Note: the PDK is modified. The flow below ran on IHP SG13G2 with a modified .lib file, in which the cells' delays, pin capacitances and power were randomly rescaled. The results are therefore not those of the original IHP SG13G2. The other PDK files (.lef, .gds, wire RC) are unchanged.

<file path="src/rtl/seg_scan_ctrl.sv">
`timescale 1ns/1ps
// Display time base and anode driver for a two-digit 7-segment display.
// Scans units, blank, tens, blank; the decoder input is latched once per frame.
module seg_scan_ctrl #(
  parameter int REFRESH_DIV = 50000,
  parameter int BLANK_CYC   = 16,
  parameter int LZ_BLANK    = 1
) (
  input  logic       clk,
  input  logic       rst_n,
  input  logic [3:0] sw,
  input  logic       en,
  output logic [3:0] s,
  output logic       bot,
  output logic       an0,
  output logic       an1
);

  localparam int MAX_LEN = (REFRESH_DIV > BLANK_CYC) ? REFRESH_DIV : BLANK_CYC;
  localparam int CW      = (MAX_LEN > 2) ? $clog2(MAX_LEN) : 1;

  localparam logic [CW-1:0] REF_LAST = CW'(REFRESH_DIV - 1);
  localparam logic [CW-1:0] BLK_LAST = CW'(BLANK_CYC - 1);
  localparam logic [CW-1:0] CNT_ZERO = {CW{1'b0}};
  localparam logic [CW-1:0] CNT_ONE  = CW'(1);
  localparam bit            LZ_ON    = (LZ_BLANK != 0);

  typedef enum logic [1:0] {
    UNITS   = 2'd0,
    BLANK_A = 2'd1,
    TENS    = 2'd2,
    BLANK_B = 2'd3
  } state_t;

  state_t          state_r;
  state_t          state_next_s;
  logic [CW-1:0]   cnt_r;
  logic [CW-1:0]   cnt_next_s;
  logic            slot_last_s;
  logic            latch_s;

  logic [3:0]      sync1_r;
  logic [3:0]      sync2_r;
  logic [3:0]      s_r;
  logic [3:0]      s_next_s;
  logic            bot_r;
  logic            bot_next_s;
  logic            an0_r;
  logic            an0_next_s;
  logic            an1_r;
  logic            an1_next_s;
  logic            tens_hidden_s;

  // Two-flop synchronizer for the asynchronous switch input
  always_ff @(posedge clk or negedge rst_n) begin
    if (!rst_n) begin
      sync1_r <= 4'd0;
      sync2_r <= 4'd0;
    end else begin
      sync1_r <= sw;
      sync2_r <= sync1_r;
    end
  end

  // Slot end detection, next state and counter update
  always_comb begin
    slot_last_s  = 1'b0;
    state_next_s = state_r;
    cnt_next_s   = cnt_r + CNT_ONE;
    case (state_r)
      UNITS:   slot_last_s = (cnt_r == REF_LAST);
      BLANK_A: slot_last_s = (cnt_r == BLK_LAST);
      TENS:    slot_last_s = (cnt_r == REF_LAST);
      BLANK_B: slot_last_s = (cnt_r == BLK_LAST);
      default: slot_last_s = 1'b1;
    endcase
    if (slot_last_s) begin
      cnt_next_s = CNT_ZERO;
      case (state_r)
        UNITS:   state_next_s = BLANK_A;
        BLANK_A: state_next_s = TENS;
        TENS:    state_next_s = BLANK_B;
        BLANK_B: state_next_s = UNITS;
        default: state_next_s = BLANK_B;
      endcase
    end else begin
      state_next_s = state_r;
    end
  end

  // FSM state and slot counter registers
  always_ff @(posedge clk or negedge rst_n) begin
    if (!rst_n) begin
      state_r <= BLANK_B;
      cnt_r   <= CNT_ZERO;
    end else begin
      state_r <= state_next_s;
      cnt_r   <= cnt_next_s;
    end
  end

  // Output decode from the next state, so outputs change on the same edge as the state
  always_comb begin
    latch_s       = 1'b0;
    s_next_s      = s_r;
    bot_next_s    = 1'b1;
    an0_next_s    = 1'b1;
    an1_next_s    = 1'b1;
    tens_hidden_s = LZ_ON && (s_r < 4'd10);
    if (slot_last_s && (state_r == BLANK_B)) begin
      latch_s  = 1'b1;
      s_next_s = sync2_r;
    end else begin
      latch_s  = 1'b0;
      s_next_s = s_r;
    end
    // s only changes on entry to UNITS, so s_r is already stable for the tens decision
    case (state_next_s)
      UNITS: begin
        bot_next_s = 1'b1;
        an0_next_s = ~en;
        an1_next_s = 1'b1;
      end
      BLANK_A: begin
        bot_next_s = 1'b0;
        an0_next_s = 1'b1;
        an1_next_s = 1'b1;
      end
      TENS: begin
        bot_next_s = 1'b0;
        an0_next_s = 1'b1;
        an1_next_s = ~(en && !tens_hidden_s);
      end
      BLANK_B: begin
        bot_next_s = 1'b1;
        an0_next_s = 1'b1;
        an1_next_s = 1'b1;
      end
      default: begin
        bot_next_s = 1'b1;
        an0_next_s = 1'b1;
        an1_next_s = 1'b1;
      end
    endcase
  end

  // Registered outputs: frame latch, digit select and anode enables
  always_ff @(posedge clk or negedge rst_n) begin
    if (!rst_n) begin
      s_r   <= 4'd0;
      bot_r <= 1'b1;
      an0_r <= 1'b1;
      an1_r <= 1'b1;
    end else begin
      s_r   <= s_next_s;
      bot_r <= bot_next_s;
      an0_r <= an0_next_s;
      an1_r <= an1_next_s;
    end
  end

  assign s   = s_r;
  assign bot = bot_r;
  assign an0 = an0_r;
  assign an1 = an1_r;

endmodule

</file>
<file path="config.mk">
export PLATFORM = ihp-sg13g2
export DESIGN_NAME = seg_scan_ctrl
export DESIGN_NICKNAME = d
export VERILOG_FILES = /design/src/rtl/seg_scan_ctrl.sv
export SDC_FILE = /design/constraint.sdc
export NUM_CORES = 1
export LEC_CHECK = 0
export BUFFER_PORTS_ARGS = -buffer_cell sg13g2_buf_2
export CAP_MARGIN = 20
export CELL_PAD_IN_SITES_DETAIL_PLACEMENT = 0
export CELL_PAD_IN_SITES_GLOBAL_PLACEMENT = 1
export CORE_AREA = 25 25 118 121
export CTS_BUF_LIST = sg13g2_buf_16
export DETAILED_ROUTE_END_ITERATION = 10
export DIE_AREA = 0 0 143 146
export GPL_TIMING_DRIVEN = 0
export HOLD_SLACK_MARGIN = 0.02
export LIB_FILES = /design/modified/sg13g2_stdcell_typ_1p20V_25C.lib
export PLACE_DENSITY_LB_ADDON = 0.25
export SLEW_MARGIN = 20
export SYNTH_ARGS = -nofsm -noshare
export SYNTH_HDL_FRONTEND = slang
export SYNTH_SLANG_ARGS = --single-unit
</file>
<file path="constraint.sdc">
create_clock -name clk -period 1.6 [get_ports clk]
set_input_delay 0.24 -clock clk [delete_from_list [all_inputs] [get_ports clk]]
set_output_delay 0.24 -clock clk [all_outputs]
set_load 0.03 [all_outputs]
</file>
<file path="ihp-sg13g2_excerpts/config.mk">
# From ihp-sg13g2/config.mk (excerpt)
# A value set with ?= is a default, which the design's own settings replace.
export DONT_USE_CELLS += \
sg13g2_lgcp_1 \
sg13g2_sighold \
sg13g2_slgcp_1 \
sg13g2_dfrbp_2
export IO_PLACER_V ?= Metal2
export IO_PLACER_H ?= Metal3
export CORE_MARGIN ?= 17.5
export PLACE_DENSITY ?= 0.65
export MIN_ROUTING_LAYER    ?= Metal2
export MAX_ROUTING_LAYER    ?= Metal5
</file>
<file path="ihp-sg13g2_excerpts/tech.lef">
# From ihp-sg13g2/lef/sg13g2_tech.lef (excerpt)
LAYER Metal2
  TYPE ROUTING ;
  DIRECTION VERTICAL ;
  PITCH 0.48 ;
  WIDTH 0.20 ;
END Metal2
LAYER Metal3
  TYPE ROUTING ;
  DIRECTION HORIZONTAL ;
  PITCH 0.42 ;
  WIDTH 0.20 ;
END Metal3
LAYER Metal4
  TYPE ROUTING ;
  DIRECTION VERTICAL ;
  PITCH 0.48 ;
  WIDTH 0.20 ;
END Metal4
LAYER Metal5
  TYPE ROUTING ;
  DIRECTION HORIZONTAL ;
  PITCH 0.42 ;
  WIDTH 0.20 ;
END Metal5
# From ihp-sg13g2/lef/sg13g2_stdcell.lef (excerpt)
SITE CoreSite
  CLASS CORE ;
  SIZE 0.48 BY 3.78 ;
END CoreSite
</file>
<file path="ihp-sg13g2_excerpts/setRC.tcl">
# From ihp-sg13g2/setRC.tcl (excerpt)
# Resistance in kohm and capacitance in pF, per um of wire. Final timing uses extracted values instead.
set_layer_rc -layer Metal2 -resistance 2.53519E-03 -capacitance 1.69121E-04
set_layer_rc -layer Metal3 -resistance 1.54329E-03 -capacitance 1.82832E-04
set_layer_rc -layer Metal4 -resistance 6.31424E-04 -capacitance 1.66454E-04
set_layer_rc -layer Metal5 -resistance 6.84051E-04 -capacitance 8.57431E-05
set_wire_rc -signal -resistance 2.07259E-03 -capacitance 1.73072E-04
set_wire_rc -clock -resistance 2.48603E-03 -capacitance 1.44812E-04
</file>
<file path="ihp-sg13g2_excerpts/modified/cells.lib">
/* modified .lib (not the original values) */
/* Excerpt of the modified library that the flow read. Cells: for some kinds of gate, the type with
   the most instances after synthesis of run 1. Some cells of the worst setup path after synthesis
   of run 1 are included. Some of that path's arcs have their delay table, with only the index
   points near the path's slews and loads. Where several tables fit an arc's edges, the slowest sets
   its delay; tables that set no delay on this path are left out. The other tables are samples, cut
   to their first index points. Everything else is left out. */
/* /design/modified/sg13g2_stdcell_typ_1p20V_25C.lib (modified) */
library (sg13g2_stdcell_typ_1p20V_25C) {
  delay_model : table_lookup;
  capacitive_load_unit (1,pf);
  leakage_power_unit : "1pW";
  time_unit : "1ns";
  voltage_unit : "1V";
  input_threshold_pct_fall : 50;
  input_threshold_pct_rise : 50;
  nom_voltage : 1.2;
  output_threshold_pct_fall : 50;
  output_threshold_pct_rise : 50;
  slew_lower_threshold_pct_fall : 20;
  slew_lower_threshold_pct_rise : 20;
  slew_upper_threshold_pct_fall : 80;
  slew_upper_threshold_pct_rise : 80;
  power_lut_template (POWER_7x7ds1) {
    variable_1 : input_transition_time;
    variable_2 : total_output_net_capacitance;
  }
  lu_table_template (TIMING_DELAY_7x7ds1) {
    variable_1 : input_net_transition;
    variable_2 : total_output_net_capacitance;
  }
  power_lut_template (passive_POWER_7x1ds1) {
    variable_1 : input_transition_time;
  }
  cell (sg13g2_a22oi_1) {
    area : 10.8486;
    cell_leakage_power : 151.363;
    pin (Y) {
      direction : "output";
      function : "!((A1*A2)+(B1*B2))";
      max_capacitance : 0.3;
      timing () {
        related_pin : "A1";
        timing_sense : negative_unate;
        timing_type : combinational;
        cell_rise (TIMING_DELAY_7x7ds1) {
          index_1 ("0.0186, 0.0966, 0.174");
          index_2 ("0.001, 0.0234, 0.039");
          values ( \
            "0.045964, 0.157717, 0.23438", \
            "0.0697238, 0.186028, 0.263007", \
            "0.0838529, 0.209592, 0.28726" \
          );
        }
      }
    }
    pin (A1) {
      direction : "input";
      capacitance : 0.00291739;
    }
    pin (A2) {
      direction : "input";
      capacitance : 0.00290995;
    }
    pin (B1) {
      direction : "input";
      capacitance : 0.0028556;
    }
    pin (B2) {
      direction : "input";
      capacitance : 0.00283447;
    }
  }
  cell (sg13g2_and2_1) {
    area : 9.072;
    cell_leakage_power : 320.631;
    pin (X) {
      direction : "output";
      function : "(A*B)";
      max_capacitance : 0.3;
    }
    pin (A) {
      direction : "input";
      capacitance : 0.00325448;
    }
    pin (B) {
      direction : "input";
      capacitance : 0.00324623;
    }
  }
  cell (sg13g2_and4_2) {
    area : 16.3296;
    pin (X) {
      direction : "output";
      function : "(A*B*C*D)";
      max_capacitance : 0.6;
      timing () {
        related_pin : "A";
        timing_sense : positive_unate;
        timing_type : combinational;
        cell_rise (TIMING_DELAY_7x7ds1) {
          index_1 ("0.0966, 0.174, 0.3294");
          index_2 ("0.001, 0.0468");
          values ( \
            "0.223009, 0.350657", \
            "0.259224, 0.387852", \
            "0.316092, 0.448379" \
          );
        }
      }
    }
    pin (A) {
      direction : "input";
      capacitance : 0.0030383;
    }
    pin (B) {
      direction : "input";
      capacitance : 0.0031905;
    }
    pin (C) {
      direction : "input";
      capacitance : 0.0031877;
    }
    pin (D) {
      direction : "input";
      capacitance : 0.00319629;
    }
  }
  cell (sg13g2_buf_4) {
    area : 14.5152;
    cell_leakage_power : 674.708;
    pin (X) {
      direction : "output";
      function : "A";
      max_capacitance : 1.2;
      timing () {
        related_pin : "A";
        timing_sense : positive_unate;
        timing_type : combinational;
        cell_rise (TIMING_DELAY_7x7ds1) {
          index_1 ("0.0186, 0.0966, 0.174");
          index_2 ("0.001, 0.0936");
          values ( \
            "0.0963733, 0.199202", \
            "0.153084, 0.257521", \
            "0.193214, 0.301014" \
          );
        }
      }
    }
    pin (A) {
      direction : "input";
      capacitance : 0.00348002;
    }
  }
  cell (sg13g2_dfrbpq_1) {
    area : 48.9888;
    cell_leakage_power : 786.195;
    pin (Q) {
      direction : "output";
      function : "IQ";
      max_capacitance : 0.3;
      timing () {
        related_pin : "CLK";
        timing_sense : non_unate;
        timing_type : rising_edge;
        cell_rise (TIMING_DELAY_7x7ds1) {
          index_1 ("0.0186, 0.0966");
          index_2 ("0.0234, 0.039, 0.0648");
          values ( \
            "0.232634, 0.278116, 0.353579", \
            "0.272687, 0.318291, 0.393378" \
          );
        }
      }
    }
    pin (CLK) {
      direction : "input";
      capacitance : 0.00329592;
      internal_power () {
        rise_power (passive_POWER_7x1ds1) {
          index_1 ("0.0186, 0.0966");
          values ( \
            "0.0184482, 0.017803" \
          );
        }
      }
    }
    pin (D) {
      direction : "input";
      capacitance : 0.00168935;
    }
    pin (RESET_B) {
      direction : "input";
      capacitance : 0.00605313;
    }
    ff (IQ,IQN) {
      clear : "RESET_B'";
      clocked_on : "CLK";
      next_state : "D";
    }
  }
  cell (sg13g2_inv_1) {
    area : 5.4432;
    cell_leakage_power : 90.0946;
    pin (Y) {
      direction : "output";
      function : "!(A)";
      max_capacitance : 0.3;
      timing () {
        related_pin : "A";
        timing_sense : negative_unate;
        timing_type : combinational;
        cell_rise (TIMING_DELAY_7x7ds1) {
          index_1 ("0.0186, 0.0966");
          index_2 ("0.001, 0.0234");
          values ( \
            "0.0195365, 0.0806521", \
            "0.0378417, 0.12101" \
          );
        }
      }
    }
    pin (A) {
      direction : "input";
      capacitance : 0.00355564;
    }
  }
  cell (sg13g2_mux2_1) {
    area : 18.144;
    cell_leakage_power : 278.363;
    pin (X) {
      direction : "output";
      function : "(!S*A0)+(S*A1)";
      max_capacitance : 0.3;
      timing () {
        related_pin : "S";
        timing_sense : negative_unate;
        timing_type : combinational;
        when : "(A0 * !A1)";
        cell_fall (TIMING_DELAY_7x7ds1) {
          index_1 ("0.174, 0.3294");
          index_2 ("0.001, 0.0234");
          values ( \
            "0.162343, 0.217689", \
            "0.187977, 0.243401" \
          );
        }
      }
      internal_power () {
        related_pin : "S";
        rise_power (POWER_7x7ds1) {
          index_1 ("0.0186, 0.0966");
          index_2 ("0.001, 0.0234");
          values ( \
            "0.0111644, 0.0116326", \
            "0.0110521, 0.0114965" \
          );
        }
      }
    }
    pin (A0) {
      direction : "input";
      capacitance : 0.00269713;
    }
    pin (A1) {
      direction : "input";
      capacitance : 0.00279807;
    }
    pin (S) {
      direction : "input";
      capacitance : 0.0048988;
    }
  }
  cell (sg13g2_nand2_1) {
    area : 7.2576;
    cell_leakage_power : 139.742;
    pin (Y) {
      direction : "output";
      function : "!(A*B)";
      max_capacitance : 0.3;
    }
    pin (A) {
      direction : "input";
      capacitance : 0.00363627;
    }
    pin (B) {
      direction : "input";
      capacitance : 0.00375243;
    }
  }
  cell (sg13g2_nand3_1) {
    area : 9.072;
    pin (Y) {
      direction : "output";
      function : "!(A*B*C)";
      max_capacitance : 0.3;
      timing () {
        related_pin : "B";
        timing_sense : negative_unate;
        timing_type : combinational;
        cell_fall (TIMING_DELAY_7x7ds1) {
          index_1 ("0.0186, 0.0966");
          index_2 ("0.001, 0.0234");
          values ( \
            "0.0437181, 0.154687", \
            "0.0650267, 0.182913" \
          );
        }
      }
    }
    pin (A) {
      direction : "input";
      capacitance : 0.00362851;
    }
    pin (B) {
      direction : "input";
      capacitance : 0.00379196;
    }
    pin (C) {
      direction : "input";
      capacitance : 0.00375375;
    }
  }
  cell (sg13g2_nor2_1) {
    area : 7.2576;
    cell_leakage_power : 165.847;
    pin (Y) {
      direction : "output";
      function : "!(A+B)";
      max_capacitance : 0.3;
    }
    pin (A) {
      direction : "input";
      capacitance : 0.00304068;
    }
    pin (B) {
      direction : "input";
      capacitance : 0.00291906;
    }
  }
  cell (sg13g2_nor2_2) {
    area : 10.8864;
    pin (Y) {
      direction : "output";
      function : "!(A+B)";
      max_capacitance : 0.3;
      timing () {
        related_pin : "B";
        timing_sense : negative_unate;
        timing_type : combinational;
        cell_rise (TIMING_DELAY_7x7ds1) {
          index_1 ("0.0966, 0.174");
          index_2 ("0.001, 0.0234, 0.039");
          values ( \
            "0.0737664, 0.190536, 0.257293", \
            "0.0888688, 0.231107, 0.303768" \
          );
        }
      }
    }
    pin (A) {
      direction : "input";
      capacitance : 0.00580332;
    }
    pin (B) {
      direction : "input";
      capacitance : 0.00560432;
    }
  }
  cell (sg13g2_o21ai_1) {
    area : 9.072;
    cell_leakage_power : 253.28;
    pin (Y) {
      direction : "output";
      function : "!((A1+A2)*B1)";
      max_capacitance : 0.3;
      timing () {
        related_pin : "A1";
        timing_sense : negative_unate;
        timing_type : combinational;
        cell_rise (TIMING_DELAY_7x7ds1) {
          index_1 ("0.0186, 0.0966, 0.174");
          index_2 ("0.001, 0.0234");
          values ( \
            "0.0775361, 0.259407", \
            "0.110604, 0.296997", \
            "0.132105, 0.329167" \
          );
        }
      }
    }
    pin (A1) {
      direction : "input";
      capacitance : 0.00397843;
    }
    pin (A2) {
      direction : "input";
      capacitance : 0.00394191;
    }
    pin (B1) {
      direction : "input";
      capacitance : 0.00378736;
    }
  }
  cell (sg13g2_or2_1) {
    area : 9.072;
    cell_leakage_power : 127.533;
    pin (X) {
      direction : "output";
      function : "(A+B)";
      max_capacitance : 0.3;
      timing () {
        related_pin : "A";
        timing_sense : positive_unate;
        timing_type : combinational;
        cell_rise (TIMING_DELAY_7x7ds1) {
          index_1 ("0.0186, 0.0966");
          index_2 ("0.001, 0.0234");
          values ( \
            "0.0484754, 0.105213", \
            "0.0804361, 0.137624" \
          );
        }
      }
    }
    pin (A) {
      direction : "input";
      capacitance : 0.00301187;
    }
    pin (B) {
      direction : "input";
      capacitance : 0.00280249;
    }
  }
  cell (sg13g2_xnor2_1) {
    area : 14.5152;
    cell_leakage_power : 373.953;
    pin (Y) {
      direction : "output";
      function : "!(A^B)";
      max_capacitance : 0.3;
      timing () {
        related_pin : "A";
        timing_sense : non_unate;
        timing_type : combinational;
        cell_rise (TIMING_DELAY_7x7ds1) {
          index_1 ("0.0186, 0.0966");
          index_2 ("0.001, 0.0234, 0.039");
          values ( \
            "0.0576599, 0.1976, 0.292928", \
            "0.0868541, 0.231698, 0.327412" \
          );
        }
      }
      internal_power () {
        related_pin : "B";
        rise_power (POWER_7x7ds1) {
          index_1 ("0.0186, 0.0966, 0.174");
          index_2 ("0.001, 0.0234");
          values ( \
            "0.0114547, 0.0114071", \
            "0.0109692, 0.0111962", \
            "0.0109772, 0.0112162" \
          );
        }
      }
    }
    pin (A) {
      direction : "input";
      capacitance : 0.0069148;
    }
    pin (B) {
      direction : "input";
      capacitance : 0.00625862;
    }
  }
}
</file>
The following results are with the modified .lib, not the original.
* Cells and area after synthesis of run 1, for the excerpt's cell types
** Instances and area
- dfrbpq_1 :: number 33, area of all instances 1616.6 µm²
- xnor2_1 :: number 15, area of all instances 217.7 µm²
- inv_1 :: number 9, area of all instances 49.0 µm²
- nor2_1 :: number 8, area of all instances 58.1 µm²
- nand2_1 :: number 7, area of all instances 50.8 µm²
- mux2_1 :: number 5, area of all instances 90.7 µm²
- nand3_1 :: number 5, area of all instances 45.4 µm²
- o21ai_1 :: number 5, area of all instances 45.4 µm²
- a22oi_1 :: number 2, area of all instances 21.7 µm²
- and2_1 :: number 2, area of all instances 18.1 µm²
- or2_1 :: number 2, area of all instances 18.1 µm²
- and4_2 :: number 1, area of all instances 16.3 µm²
- buf_4 :: number 1, area of all instances 14.5 µm²
- nor2_2 :: number 1, area of all instances 10.9 µm²
- other types (10) :: number 19, area of all instances 234.1 µm²
- all cells :: number 115, area of all instances 2507.4 µm²

* Worst setup path after synthesis of run 1, arc by arc
OpenSTA, ideal clock, no wires.
** Start of the path
- Path kind :: flip-flop to flip-flop
- Clock arrival at the launching flip-flop :: 0.0000 ns
** Arc by arc
- dfrbpq_1 :: timing arc CLK -> Q, transitions rise -> rise, input transition 0.0000 ns, fanout 6, load 0.0248 pF, arc delay 0.2272 ns
- and4_2 :: timing arc A -> X, transitions rise -> rise, input transition 0.1142 ns, fanout 4, load 0.0180 pF, arc delay 0.2788 ns
- nand3_1 :: timing arc B -> Y, transitions rise -> fall, input transition 0.0924 ns, fanout 5, load 0.0188 pF, arc delay 0.1574 ns
- nor2_2 :: timing arc B -> Y, transitions fall -> rise, input transition 0.1478 ns, fanout 7, load 0.0230 pF, arc delay 0.2151 ns
- mux2_1 :: timing arc S -> X, transitions rise -> fall, input transition 0.1855 ns, fanout 1, load 0.0017 pF, arc delay 0.1660 ns
** End of the path
- Arrival :: 1.0444 ns
- Required time :: 1.4736 ns
- Slack :: 0.4292 ns

The following results are with the modified .lib, not the original.
==> tab_implementation.tex, run 1 <==
\begin{tabular}{lr}
\hline
Metric & Value \\
\hline
\multicolumn{2}{l}{\textbf{Setup path}} \\
\quad Cell count along the critical path & 4 \\
\quad CP Buf/Inv Count & 0 \\
\quad Worst Path Max Fanout & 7 \\
\quad Slack of the worst reg-to-reg path & 0.20 ns \\
\quad Critical path launch point type & register \\
\quad Critical path endpoint & an1 \\
\quad Cell count of the worst reg-to-reg path & 4 \\
\quad R2R Path End & an1 \\
\quad Beginning of the critical path & cnt\_r[0] \\
\quad Maximum cell stage delay along the critical path & $\sim$0.32 ns \\
\quad Start of the worst register-to-register path & cnt\_r[0] \\
\quad Type of the worst setup path & reg2reg \\
\quad Critical path arrival & 1.50 ns \\
\quad Type of destination of the critical path & register \\
\quad Library cell contributing the largest single delay on the critical path & sg13g2\_nor2\_2 \\
\quad Critical path cell sequence & and4\_2, nand3\_1, nor2\_2, mux2\_1 \\
\quad WP data required & 1.70 ns \\
\quad Family of cells with the greatest summed delay on the critical path & simple AND/OR/NAND/NOR gates \\
\multicolumn{2}{l}{\textbf{Global routing}} \\
\quad Vias in the first global route & between 900 and 1000 \\
\quad Global-route wire length before repair & a little under 6 mm \\
\quad Pin count of the biggest net entering global routing & 9 \\
\quad Total gr overflow & 0 \\
\quad Aggregate global-route resource usage & 2.68\% \\
\quad Initial antenna violation count & 0 \\
\multicolumn{2}{l}{\textbf{Cells and area}} \\
\quad Post-layout instance count excluding filler cells & 149 \\
\quad Final net count & 151 \\
\quad Final core utilization & around 36\% \\
\quad Layout cell share with drive strength beyond 1 & 18.8\% \\
\quad \# diodes & 0 \\
\quad Area growth from synthesis to final layout & 24.0\% \\
\quad Cell area after layout & $\sim$3100 sq um \\
\multicolumn{2}{l}{\textbf{Synth}} \\
\quad Fraction of the mapped netlist area in simple logic gates & between 10\% and 20\% \\
\quad Proportion of synthesized area in mux cells & 3.62\% \\
\quad Library cells used by synthesis & 24 \\
\quad Mapped cell area & 2510 sq um \\
\quad Flip-flop and latch count after synthesis & 33 \\
\quad Most common cell in the netlist & sg13g2\_dfrbpq\_1 \\
\quad Share of the synthesized area in compound gates (AO/OA/AOI/OAI) & under 10\% \\
\quad Synthesized netlist cell count & 115 \\
\quad Synth Warn \# & 1 \\
\quad Net Count, Synth & 122 \\
\quad Combinational family with the most area after synthesis & simple AND/OR/NAND/NOR gates \\
\quad List of most frequent post-synthesis cells & 33 x sg13g2\_dfrbpq\_1, 15 x sg13g2\_xnor2\_1, 9 x sg13g2\_inv\_1 \\
\quad Top flip-flop cell by instance count after synthesis & sg13g2\_dfrbpq\_1 \\
\quad Yosys top cell area share & 64.5\% \\
\quad Fraction of synthesized cell area in xor and xnor cells & 9.84\% \\
\quad Top post-synthesis cells by area & sg13g2\_dfrbpq\_1 64\%, sg13g2\_xnor2\_1 8.7\%, sg13g2\_mux2\_1 3.6\% \\
\quad Sequential cell area fraction in the yosys report & 64.5\% \\
\quad Mean instance size in the synthesized netlist & 21.8 sq um \\
\quad Largest area contributor in the netlist & sg13g2\_dfrbpq\_1 \\
\multicolumn{2}{l}{\textbf{Detailed routing}} \\
\quad Routed length on Metal2 & about 2 mm \\
\quad Final antenna-violating net count & 0 \\
\quad Number of DRC violations after detailed-routing iteration 0 & 18 \\
\quad Routed wire length per instance & $\sim$24 um \\
\quad 1st-pass router iterations & 4 \\
\quad Final wirelength & 3.61 mm \\
\quad Metal3 routed wirelength & 1.57 mm \\
\quad DR vias/cell & a little under 6 \\
\quad Detailed-routed wire length on Metal4 & 2 um \\
\quad \# DRC & 0 \\
\quad Routed via count & between 800 and 900 \\
\multicolumn{2}{l}{\textbf{STA}} \\
\quad Final Critical Period & 1.40 ns \\
\quad Max Transition Viols Final & 0 \\
\quad Max-fanout violation count & 0 \\
\quad Largest clock skew in the final design & 0.00158 ns \\
\quad Tightest slew margin relative to the limit & 84.9\% \\
\quad Accumulated negative setup slack & 0 ns \\
\quad RSZ-0062 raised after global routing & no \\
\quad Final hold violations & 0 \\
\quad Setup-failing EPs final & 0 \\
\quad Measured slew at the worst slew-check pin & 0.380 ns \\
\quad Highest achievable clock rate & 0.715 GHz \\
\quad Share of the clock period used by the worst path & 87.4\% \\
\multicolumn{2}{l}{\textbf{Placed design}} \\
\quad Number of placed instances, taps included & approximately 130 \\
\quad Last weighted congestion value of the routability-driven placer & 0.483 \\
\quad \# port buffers & 13 \\
\quad Standard cell area after detailed placement & 2660 sq um \\
\quad DP HPWL & around 2.6 mm \\
\multicolumn{2}{l}{\textbf{Floorplan}} \\
\quad Core ar. & 8710 sq um \\
\quad Well Taps & 0 \\
\quad Starting density of the core & between 20\% and 30\% \\
\quad IO Count & 14 \\
\quad Die boundary height & 146 um \\
\quad Standard-cell rows & 25 \\
\quad Full die area & $\sim$21000 sq um \\
\quad Die X & 143 um \\
\multicolumn{2}{l}{\textbf{Clocking}} \\
\quad Setup Buffers After CTS & 0 \\
\quad Bufs on Longest Clock Path & 2 \\
\quad Count of instances resized after the clock tree is built & 0 \\
\quad Master cell of the clock root buffer & sg13g2\_buf\_16 \\
\quad Hold buffer count at CTS & 0 \\
\quad Clock-pin slew of the registers on the worst-case setup and hold paths & 0.03 ns \\
\quad Number of buffers added by the clock tree synthesis step & 9 \\
\quad Number of H-tree levels & 3 \\
\quad Number of sinks driven by the clock tree & 33 \\
\quad TritonCTS clock tree & built \\
\quad Clock Latency Late Sink & between 0.2 and 0.25 ns \\
\multicolumn{2}{l}{\textbf{Power}} \\
\quad Worst voltage drop across the vdd grid & 0.00522 V \\
\quad Pwr dens & 972 nW/um\^{}2 \\
\quad Design Power & 3.02 mW \\
\quad Leakage power total & around 760 nW \\
\multicolumn{2}{l}{\textbf{Min path}} \\
\quad Hold WC Path Type & in2reg \\
\multicolumn{2}{l}{\textbf{Outcome}} \\
\quad Result of the run & completed \\
\multicolumn{2}{l}{\textbf{Run}} \\
\quad Max-cap violations & 0 \\
\hline
\end{tabular}
[state kept, by name (all words and copies together) (netlist names)]
register / count
state_r: 2
s: 4
sync1_r: 4
an1: 1
an0: 1
bot: 1
cnt_r: 16
sync2_r: 4
[final cells by class]
class                      count  area, sq um
clock inverter                 7         38.1
buffer                         1         14.5
sequential                    33         1620
clock buffer                   9          408
inverter                       9         49.0
timing repair buffer          18          154
multi-input combinational     72          827
fill                         557         5600
[where the power goes]
part | switching [mW] | internal, mW
sequential | 0.00363 | 1.85
combinational | 0.0236 | 0.0131
clock | 0.312 | 0.819
[worst min path at each step]
stage | startpoint | to | slack (ns) | depth (start not counted)
finish | sw[0] | sync1_r[0] | 0.13 | 1
global route | sw[0] | sync1_r[0] | 0.11 | 1
CTS | sw[0] | sync1_r[0] | 0.12 | 1
detailed placement | sync1_r[2] | sync2_r[2] | 0.19 | 0
global placement | sync1_r[3] | sync2_r[3] | 0.19 | 0
floorplan | sync1_r[0] | sync2_r[0] | 0.19 | 0
[metal layers]
layer | global-route usage (%) | share of wire (%)
Metal2 | 6.45 | 57
Metal3 | 4.45 | 43
Metal4 | 0 | 0.055
Metal5 | 0 | 0
[placed cells by master, fill, tap and decap left out, drive strengths merged, types with 3 or more instances in the layout]
| cell type | instances |
|---|---|
| xnor2 | 15 |
| o21ai | 5 |
| nor2 | 9 |
| inv | 16 |
| nor3 | 6 |
| nand4 | 3 |
| nand3 | 5 |
| nor4 | 4 |
| mux2 | 5 |
| buf | 28 |
| dfrbpq | 33 |
| nand2 | 7 |
[cell families after synthesis]
family                 count (synthesis)
AO/OA/AOI/OAI                          7
XOR/XNOR                              17
buffers and inverters                 10
flip-flops                            33
multiplexers                           5
AND/OR/NAND/NOR                       43
[stage by stage]
| step | setup slack, ns | hold slack (ns) |
|---|---|---|
| after floorplan | 0.429 | 0.194 |
| after detailed placement | 0.188 | 0.195 |
| final | 0.202 | 0.126 |
| after CTS | 0.171 | 0.115 |
| after global placement | 0.196 | 0.195 |
| after global routing | 0.103 | 0.106 |
Note: power is estimated with default switching activity, not from simulation.
==> run 2: changes to the inputs <==
--- a/config.mk
+++ b/config.mk
@@ -5,14 +5,15 @@
 export SDC_FILE = /design/constraint.sdc
 export NUM_CORES = 1
 export LEC_CHECK = 0
+export ABC_AREA = 1
 export BUFFER_PORTS_ARGS = -buffer_cell sg13g2_buf_2
 export CAP_MARGIN = 20
 export CELL_PAD_IN_SITES_DETAIL_PLACEMENT = 0
 export CELL_PAD_IN_SITES_GLOBAL_PLACEMENT = 1
-export CORE_AREA = 25 25 118 121
+export CORE_AREA = 25 25 117 120
 export CTS_BUF_LIST = sg13g2_buf_16
 export DETAILED_ROUTE_END_ITERATION = 10
-export DIE_AREA = 0 0 143 146
+export DIE_AREA = 0 0 142 145
 export GPL_TIMING_DRIVEN = 0
 export HOLD_SLACK_MARGIN = 0.02
 export LIB_FILES = /design/modified/sg13g2_stdcell_typ_1p20V_25C.lib
The following results are with the modified .lib, not the original.
==> tab_implementation.tex, run 2 <==
\begin{tabular}{lr}
\hline
Metric & Value \\
\hline
\multicolumn{2}{l}{\textbf{Synth}} \\
\quad Yosys top cell area share & 66.1\% \\
\quad Synthesized netlist cell count & 125 \\
\quad Fraction of the mapped netlist area in simple logic gates & 15.4\% \\
\quad Top post-synthesis cells by area & sg13g2\_dfrbpq\_1 66\%, sg13g2\_inv\_1 5.1\%, sg13g2\_xnor2\_1 4.8\% \\
\quad Combinational family with the most area after synthesis & simple AND/OR/NAND/NOR gates \\
\quad Mapped cell area & 2440 sq um \\
\quad Largest area contributor in the netlist & sg13g2\_dfrbpq\_1 \\
\quad Net Count, Synth & 132 \\
\quad Mean instance size in the synthesized netlist & 19.6 sq um \\
\quad Top flip-flop cell by instance count after synthesis & sg13g2\_dfrbpq\_1 \\
\quad List of most frequent post-synthesis cells & 33 x sg13g2\_dfrbpq\_1, 23 x sg13g2\_inv\_1, 14 x sg13g2\_nand2\_1 \\
\quad Fraction of synthesized cell area in xor and xnor cells & 5.35\% \\
\quad Proportion of synthesized area in mux cells & around 3\% \\
\quad Flip-flop and latch count after synthesis & 33 \\
\quad Library cells used by synthesis & 19 \\
\quad Share of the synthesized area in compound gates (AO/OA/AOI/OAI) & 3.19\% \\
\quad Most common cell in the netlist & sg13g2\_dfrbpq\_1 \\
\quad Synth Warn \# & 1 \\
\quad Sequential cell area fraction in the yosys report & 66.1\% \\
\multicolumn{2}{l}{\textbf{Detailed routing}} \\
\quad Number of DRC violations after detailed-routing iteration 0 & 48 \\
\quad Routed via count & roughly 860 \\
\quad Metal3 routed wirelength & around 1.5 mm \\
\quad 1st-pass router iterations & 4 \\
\quad DR vias/cell & 5.40 \\
\quad Highest routed metal layer & Metal4 \\
\quad Final wirelength & 3.58 mm \\
\quad Routed length on Metal2 & between 2 and 2.5 mm \\
\quad Detailed-routed wire length on Metal4 & 15 um \\
\quad Final antenna-violating net count & 0 \\
\quad \# DRC & 0 \\
\quad Routed wire length per instance & 22.4 um \\
\multicolumn{2}{l}{\textbf{Floorplan}} \\
\quad Standard-cell rows & 24 \\
\quad Starting density of the core & 29.5\% \\
\quad Die boundary height & 145 um \\
\quad Well Taps & 0 \\
\quad Full die area & 20600 sq um \\
\quad Core ar. & 8270 sq um \\
\quad Die X & 142 um \\
\quad IO Count & 14 \\
\multicolumn{2}{l}{\textbf{Cells and area}} \\
\quad Cell area after layout & just over 3000 sq um \\
\quad \# diodes & 0 \\
\quad Area growth from synthesis to final layout & 25.0\% \\
\quad Final core utilization & about 37\% \\
\quad Most common cell after layout, fill and taps aside & sg13g2\_dfrbpq\_1 \\
\quad Layout cell share with drive strength beyond 1 & 20.6\% \\
\quad Top library cells by usage in the layout, fill and taps aside & 33 x sg13g2\_dfrbpq\_1, 30 x sg13g2\_inv\_1, 15 x sg13g2\_buf\_2 \\
\quad Register containing the most flip-flops in the final layout & cnt\_r \\
\quad Final net count & 162 \\
\quad Number of flip-flops in the largest register & 16 \\
\multicolumn{2}{l}{\textbf{STA}} \\
\quad Largest clock skew in the final design & a little under 0.001 ns \\
\quad Final hold violations & 0 \\
\quad Share of the clock period used by the worst path & 87.0\% \\
\quad Max-fanout violation count & 0 \\
\quad Final Critical Period & 1.39 ns \\
\quad Max Transition Viols Final & 0 \\
\quad RSZ-0062 raised after global routing & no \\
\quad Measured slew at the worst slew-check pin & 0.345 ns \\
\quad Tightest slew margin relative to the limit & 86.3\% \\
\quad Setup-failing EPs final & 0 \\
\quad Highest achievable clock rate & 0.718 GHz \\
\multicolumn{2}{l}{\textbf{Setup path}} \\
\quad Slack of the worst reg-to-reg path & 0.21 ns \\
\quad Worst Path Max Fanout & 5 \\
\quad Start of the worst register-to-register path & cnt\_r[0] \\
\quad Critical path launch point type & register \\
\quad WP data required & around 1.7 ns \\
\quad Type of the worst setup path & reg2reg \\
\quad Beginning of the critical path & cnt\_r[0] \\
\quad Critical path arrival & 1.50 ns \\
\quad Cell count of the worst reg-to-reg path & 11 \\
\quad R2R Path End & cnt\_r[14] \\
\quad Type of destination of the critical path & register \\
\multicolumn{2}{l}{\textbf{Clocking}} \\
\quad Number of buffers added by the clock tree synthesis step & 9 \\
\quad TritonCTS clock tree & built \\
\quad Number of sinks driven by the clock tree & 33 \\
\quad Master cell of the clock root buffer & sg13g2\_buf\_16 \\
\quad Clock Latency Late Sink & 0.22 ns \\
\quad Number of H-tree levels & 3 \\
\quad Clock-pin slew of the registers on the worst-case setup and hold paths & 0.03 ns \\
\quad Setup Buffers After CTS & 0 \\
\quad Hold buffer count at CTS & 0 \\
\quad Bufs on Longest Clock Path & 2 \\
\quad Count of instances resized after the clock tree is built & 1 \\
\multicolumn{2}{l}{\textbf{Min path}} \\
\quad Number of stages on the worst hold path & 1 \\
\quad Hold WC Path Type & in2reg \\
\quad WHS Endpoint & sync1\_r[0] \\
\quad Launch instance of the worst min-delay path & sw[0] \\
\multicolumn{2}{l}{\textbf{Placed design}} \\
\quad \# port buffers & 13 \\
\quad Standard cell area after detailed placement & 2610 sq um \\
\quad Last weighted congestion value of the routability-driven placer & approximately 0.47 \\
\quad DP HPWL & 2.59 mm \\
\multicolumn{2}{l}{\textbf{Power}} \\
\quad Pwr dens & 990 nW/um\^{}2 \\
\quad Worst voltage drop across the vdd grid & between 0.008 and 0.009 V \\
\quad Design Power & a little over 3 mW \\
\quad Leakage power total & 712 nW \\
\multicolumn{2}{l}{\textbf{Run}} \\
\quad Max-cap violations & 0 \\
\multicolumn{2}{l}{\textbf{Global routing}} \\
\quad Aggregate global-route resource usage & 2.81\% \\
\quad Global-route wire length before repair & 5.85 mm \\
\quad Vias in the first global route & roughly 910 \\
\quad Initial antenna violation count & 0 \\
\quad Pin count of the biggest net entering global routing & 9 \\
\quad Total gr overflow & 0 \\
\multicolumn{2}{l}{\textbf{Outcome}} \\
\quad Result of the run & completed \\
\hline
\end{tabular}
## run 2: cell types whose count changed in the layout (fill, tap and decap cells not counted), sizes merged, moves of 3 or more
cell / delta
nor4: -4
nor3: -5
inv: +18
a21oi: +4
nand2: +9
nand3: +3
nand4: +4
xnor2: -7
## run 2: where the power goes
group          internal, mW  switching, mW
clock                 0.819          0.315
combinational        0.0139         0.0234
sequential             1.85        0.00385
## run 2: final cells by class
cell class | count | area [sq um]
Clock inverter | 7 | 38.1
Sequential cell | 33 | 1620
Timing Repair Buffer | 19 | 165
Buffer | 1 | 14.5
Fill cell | 515 | 5220
Clock buffer | 9 | 408
Inverter | 27 | 154
Multi-Input combinational cell | 64 | 659
## run 2: metal layers
metal   GRT usage [%]  vias up
Metal5              0        -
Metal4              0        0
Metal3           3.89        2
Metal2           7.76      370
Metal1              -      492
## run 2: cells by family after synthesis
logic type	after synthesis
compound gates	8
simple gates	43
mux	4
xor+xnor	9
flops	33
buf+inv	28
## run 2: critical path, cell delays in order, from the launching register on
cell and delay, ns:
sg13g2_dfrbpq_1 0.23, sg13g2_nand2_2 0.07, sg13g2_inv_2 0.04, sg13g2_nand4_1 0.18
sg13g2_inv_2 0.08, sg13g2_nand4_1 0.15, sg13g2_inv_2 0.08, sg13g2_nand4_1 0.15
sg13g2_inv_2 0.09, sg13g2_nand4_1 0.11, sg13g2_nand3_1 0.06, sg13g2_inv_1 0.03
## run 2: how the worst max path moves through the flow
stage / slack, ns / end / depth (start not counted)
2_1_floorplan: 0.38 / cnt_r[14] / 11
3_3_place_gp: 0.21 / cnt_r[14] / 11
3_5_place_dp: -0.31 / sync1_r[2] / 5
4_1_cts: 0.08 / sync1_r[2] / 5
5_1_grt: 0.02 / cnt_r[15] / 10
6_report: 0.21 / cnt_r[14] / 11
## run 2: stage by stage
step / hold slack, ns / setup TNS (ns) / std cells / setup WS (ns)
3_3_place_gp: 0.194 / 0 / 138 / 0.210
6_report: 0.125 / 0 / 160 / 0.207
5_1_grt: 0.103 / 0 / 160 / 0.0161
2_1_floorplan: 0.194 / 0 / 125 / 0.380
3_5_place_dp: 0.196 / -2.44 / 144 / -0.305
4_1_cts: 0.112 / 0 / 160 / 0.0824
==> run 3: changes to the inputs <==
--- a/config.mk
+++ b/config.mk
@@ -17,6 +17,7 @@
 export GPL_TIMING_DRIVEN = 0
 export HOLD_SLACK_MARGIN = 0.02
 export LIB_FILES = /design/modified/sg13g2_stdcell_typ_1p20V_25C.lib
+export MAX_ROUTING_LAYER = Metal4
 export PLACE_DENSITY_LB_ADDON = 0.25
 export SLEW_MARGIN = 20
 export SYNTH_ARGS = -nofsm -noshare
The following results are with the modified .lib, not the original.
==> tab_implementation.tex, run 3 (synthesis gave the netlist of run 2 again) <==
\begin{tabular}{lr}
\hline
Metric & Value \\
\hline
\multicolumn{2}{l}{\textbf{Clocking}} \\
\quad Clock Latency Late Sink & 0.22 ns \\
\quad Clock-pin slew of the registers on the worst-case setup and hold paths & 0.03 ns \\
\quad Number of H-tree levels & 3 \\
\quad Number of buffers added by the clock tree synthesis step & 9 \\
\quad Master cell of the clock root buffer & sg13g2\_buf\_16 \\
\quad TritonCTS clock tree & built \\
\quad Bufs on Longest Clock Path & 2 \\
\quad Number of sinks driven by the clock tree & 33 \\
\multicolumn{2}{l}{\textbf{Cells and area}} \\
\quad Number of flip-flops in the largest register & 16 \\
\quad Most common cell after layout, fill and taps aside & sg13g2\_dfrbpq\_1 \\
\quad Top library cells by usage in the layout, fill and taps aside & 33 x sg13g2\_dfrbpq\_1, 30 x sg13g2\_inv\_1, 15 x sg13g2\_buf\_2 \\
\quad Post-layout instance count excluding filler cells & 160 \\
\quad Final net count & 162 \\
\quad \# diodes & 0 \\
\quad Layout cell share with drive strength beyond 1 & 20.6\% \\
\quad FF+latch area & 1620 sq um \\
\quad Register containing the most flip-flops in the final layout & cnt\_r \\
\quad Multi-input gate area & 659 sq um \\
\quad Area growth from synthesis to final layout & 25.0\% \\
\quad Total of fill cells in the finished design & 515 \\
\multicolumn{2}{l}{\textbf{Detailed routing}} \\
\quad Detailed-routed wire length on Metal4 & 23 um \\
\quad \# DRC & 0 \\
\quad Final antenna-violating net count & 0 \\
\quad DR vias/cell & around 5.4 \\
\quad Routed length on Metal2 & 2.11 mm \\
\quad Final wirelength & 3.57 mm \\
\quad 1st-pass router iterations & 4 \\
\quad Routed wire length per instance & $\sim$22 um \\
\quad Routed via count & $\sim$860 \\
\quad Metal3 routed wirelength & 1.44 mm \\
\quad Number of DRC violations after detailed-routing iteration 0 & between 40 and 50 \\
\multicolumn{2}{l}{\textbf{Global routing}} \\
\quad Initial antenna violation count & 0 \\
\quad Global-route wire length before repair & 5.93 mm \\
\quad Total gr overflow & 0 \\
\quad Vias in the first global route & 904 \\
\quad Pin count of the biggest net entering global routing & 9 \\
\quad Aggregate global-route resource usage & between 3 and 4\% \\
\multicolumn{2}{l}{\textbf{Floorplan}} \\
\quad Die X & 142 um \\
\quad Die boundary height & 145 um \\
\quad Starting density of the core & 29.5\% \\
\quad Full die area & 20600 sq um \\
\quad Standard-cell rows & 24 \\
\quad IO Count & 14 \\
\quad Core ar. & 8270 sq um \\
\quad Well Taps & 0 \\
\multicolumn{2}{l}{\textbf{STA}} \\
\quad Share of the clock period used by the worst path & slightly below 90\% \\
\quad Measured slew at the worst slew-check pin & between 0.3 and 0.4 ns \\
\quad Max Transition Viols Final & 0 \\
\quad Post-route setup slack & 0.215 ns \\
\quad Highest achievable clock rate & 0.722 GHz \\
\quad Tightest slew margin relative to the limit & 86.0\% \\
\quad Largest clock skew in the final design & 0.00123 ns \\
\quad Final Critical Period & 1.38 ns \\
\quad Final hold violations & 0 \\
\quad Max-fanout violation count & 0 \\
\quad Setup-failing EPs final & 0 \\
\quad RSZ-0062 raised after global routing & no \\
\multicolumn{2}{l}{\textbf{Power}} \\
\quad Worst voltage drop across the vdd grid & 0.00846 V \\
\quad Leakage power total & 712 nW \\
\quad Power share of the sequential group & approximately three fifths \\
\quad Switch Pwr & 344 uW \\
\quad Part of the total power dissipated in combinational logic & approximately 1.2\% \\
\quad Clock power frac & between 30\% and 40\% \\
\quad Design Power & 3.03 mW \\
\quad Fraction of power spent switching nets & 11.4\% \\
\quad Pwr dens & between 900 and 1000 nW/um\^{}2 \\
\quad Cell-internal power & approximately 2.7 mW \\
\multicolumn{2}{l}{\textbf{Placed design}} \\
\quad DP HPWL & 2.59 mm \\
\quad \# port buffers & 13 \\
\quad Pre-CTS setup slack & -0.305 ns \\
\quad Number of placed instances, taps included & around 140 \\
\quad Last weighted congestion value of the routability-driven placer & approximately 0.58 \\
\multicolumn{2}{l}{\textbf{Setup path}} \\
\quad Type of destination of the critical path & register \\
\quad WP data required & 1.70 ns \\
\quad Type of the worst setup path & reg2reg \\
\quad Critical path launch point type & register \\
\quad Slack of the worst reg-to-reg path & $\sim$0.22 ns \\
\quad Worst Path Max Fanout & 5 \\
\quad Critical path arrival & 1.48 ns \\
\multicolumn{2}{l}{\textbf{Run}} \\
\quad Max-cap violations & 0 \\
\multicolumn{2}{l}{\textbf{Outcome}} \\
\quad Result of the run & completed \\
\multicolumn{2}{l}{\textbf{Min path}} \\
\quad Hold WC Path Type & in2reg \\
\hline
\end{tabular}
## run 3: cell type report
cell class              instances  share of cell area [%]
repair buffers                 19                    5.40
clock buffers                   9                    13.4
plain buffers                   1                   0.475
inverters                      27                    5.05
flip-flops and latches         33                    52.9
multi-input cells              64                    21.6
clock inverters                 7                    1.25
## run 3: per-stage QoR
step / utilization [%] / setup TNS (ns) / hold WS, ns / instance area [sq um]
floorplan: - / 0 / 0.194 / 2440
global placement: 31.0 / 0 / 0.194 / 2560
detailed placement: 31.5 / -2.44 / 0.196 / 2610
CTS: 36.9 / 0 / 0.112 / 3050
global route: 36.9 / 0 / 0.104 / 3060
finish: 36.9 / 0 / 0.125 / 3060
## run 3: worst paths after layout
kind | from | to | cells after the start
worst max-delay path | cnt_r[0] | cnt_r[15] | 10
worst min-delay path | sw[0] | sync1_r[0] | 1
worst max register to register | cnt_r[0] | cnt_r[15] | 10
worst min register to register | sync1_r[1] | sync2_r[1] | 0
max in group asynchronous | rst_n | sync1_r[0] | 5
min in group asynchronous | rst_n | state_r[1] | 2
## run 3: critical path, stage by stage, from the launching register on
cell and delay [ns]:
sg13g2_dfrbpq_1 0.23, sg13g2_nand2_2 0.07, sg13g2_inv_2 0.04, sg13g2_nand4_1 0.18
sg13g2_inv_2 0.07, sg13g2_nand4_1 0.14, sg13g2_inv_2 0.08, sg13g2_nand4_1 0.15
sg13g2_inv_2 0.09, sg13g2_nand4_1 0.11, sg13g2_a21oi_1 0.08
## run 3: layer usage
layer	GRT usage, %	share of wire [%]	up-vias
Metal2	7.85	59	365
Metal1	-	-	492
Metal3	3.87	40	4
Metal4	0	0.64	0
Metal5	-	0	-
## run 3: power groups by stage
stage          logic (mW)  clock network, mW  registers (mW)
2_1_floorplan     0.00695                  0            1.87
3_3_place_gp       0.0337                  0            1.87
3_5_place_dp       0.0380                  0            1.87
4_1_cts            0.0385               1.15            1.85
5_1_grt            0.0415               1.20            1.85
6_report           0.0374               1.14            1.85
## run 3: what timing repair did
item,in CTS,in global routing
setup buffers,0,0
hold buffers,0,0
gates cloned,0,0
endpoints found under the setup margin,8,5
endpoints found under the hold margin,0,0
resized for setup,1,1
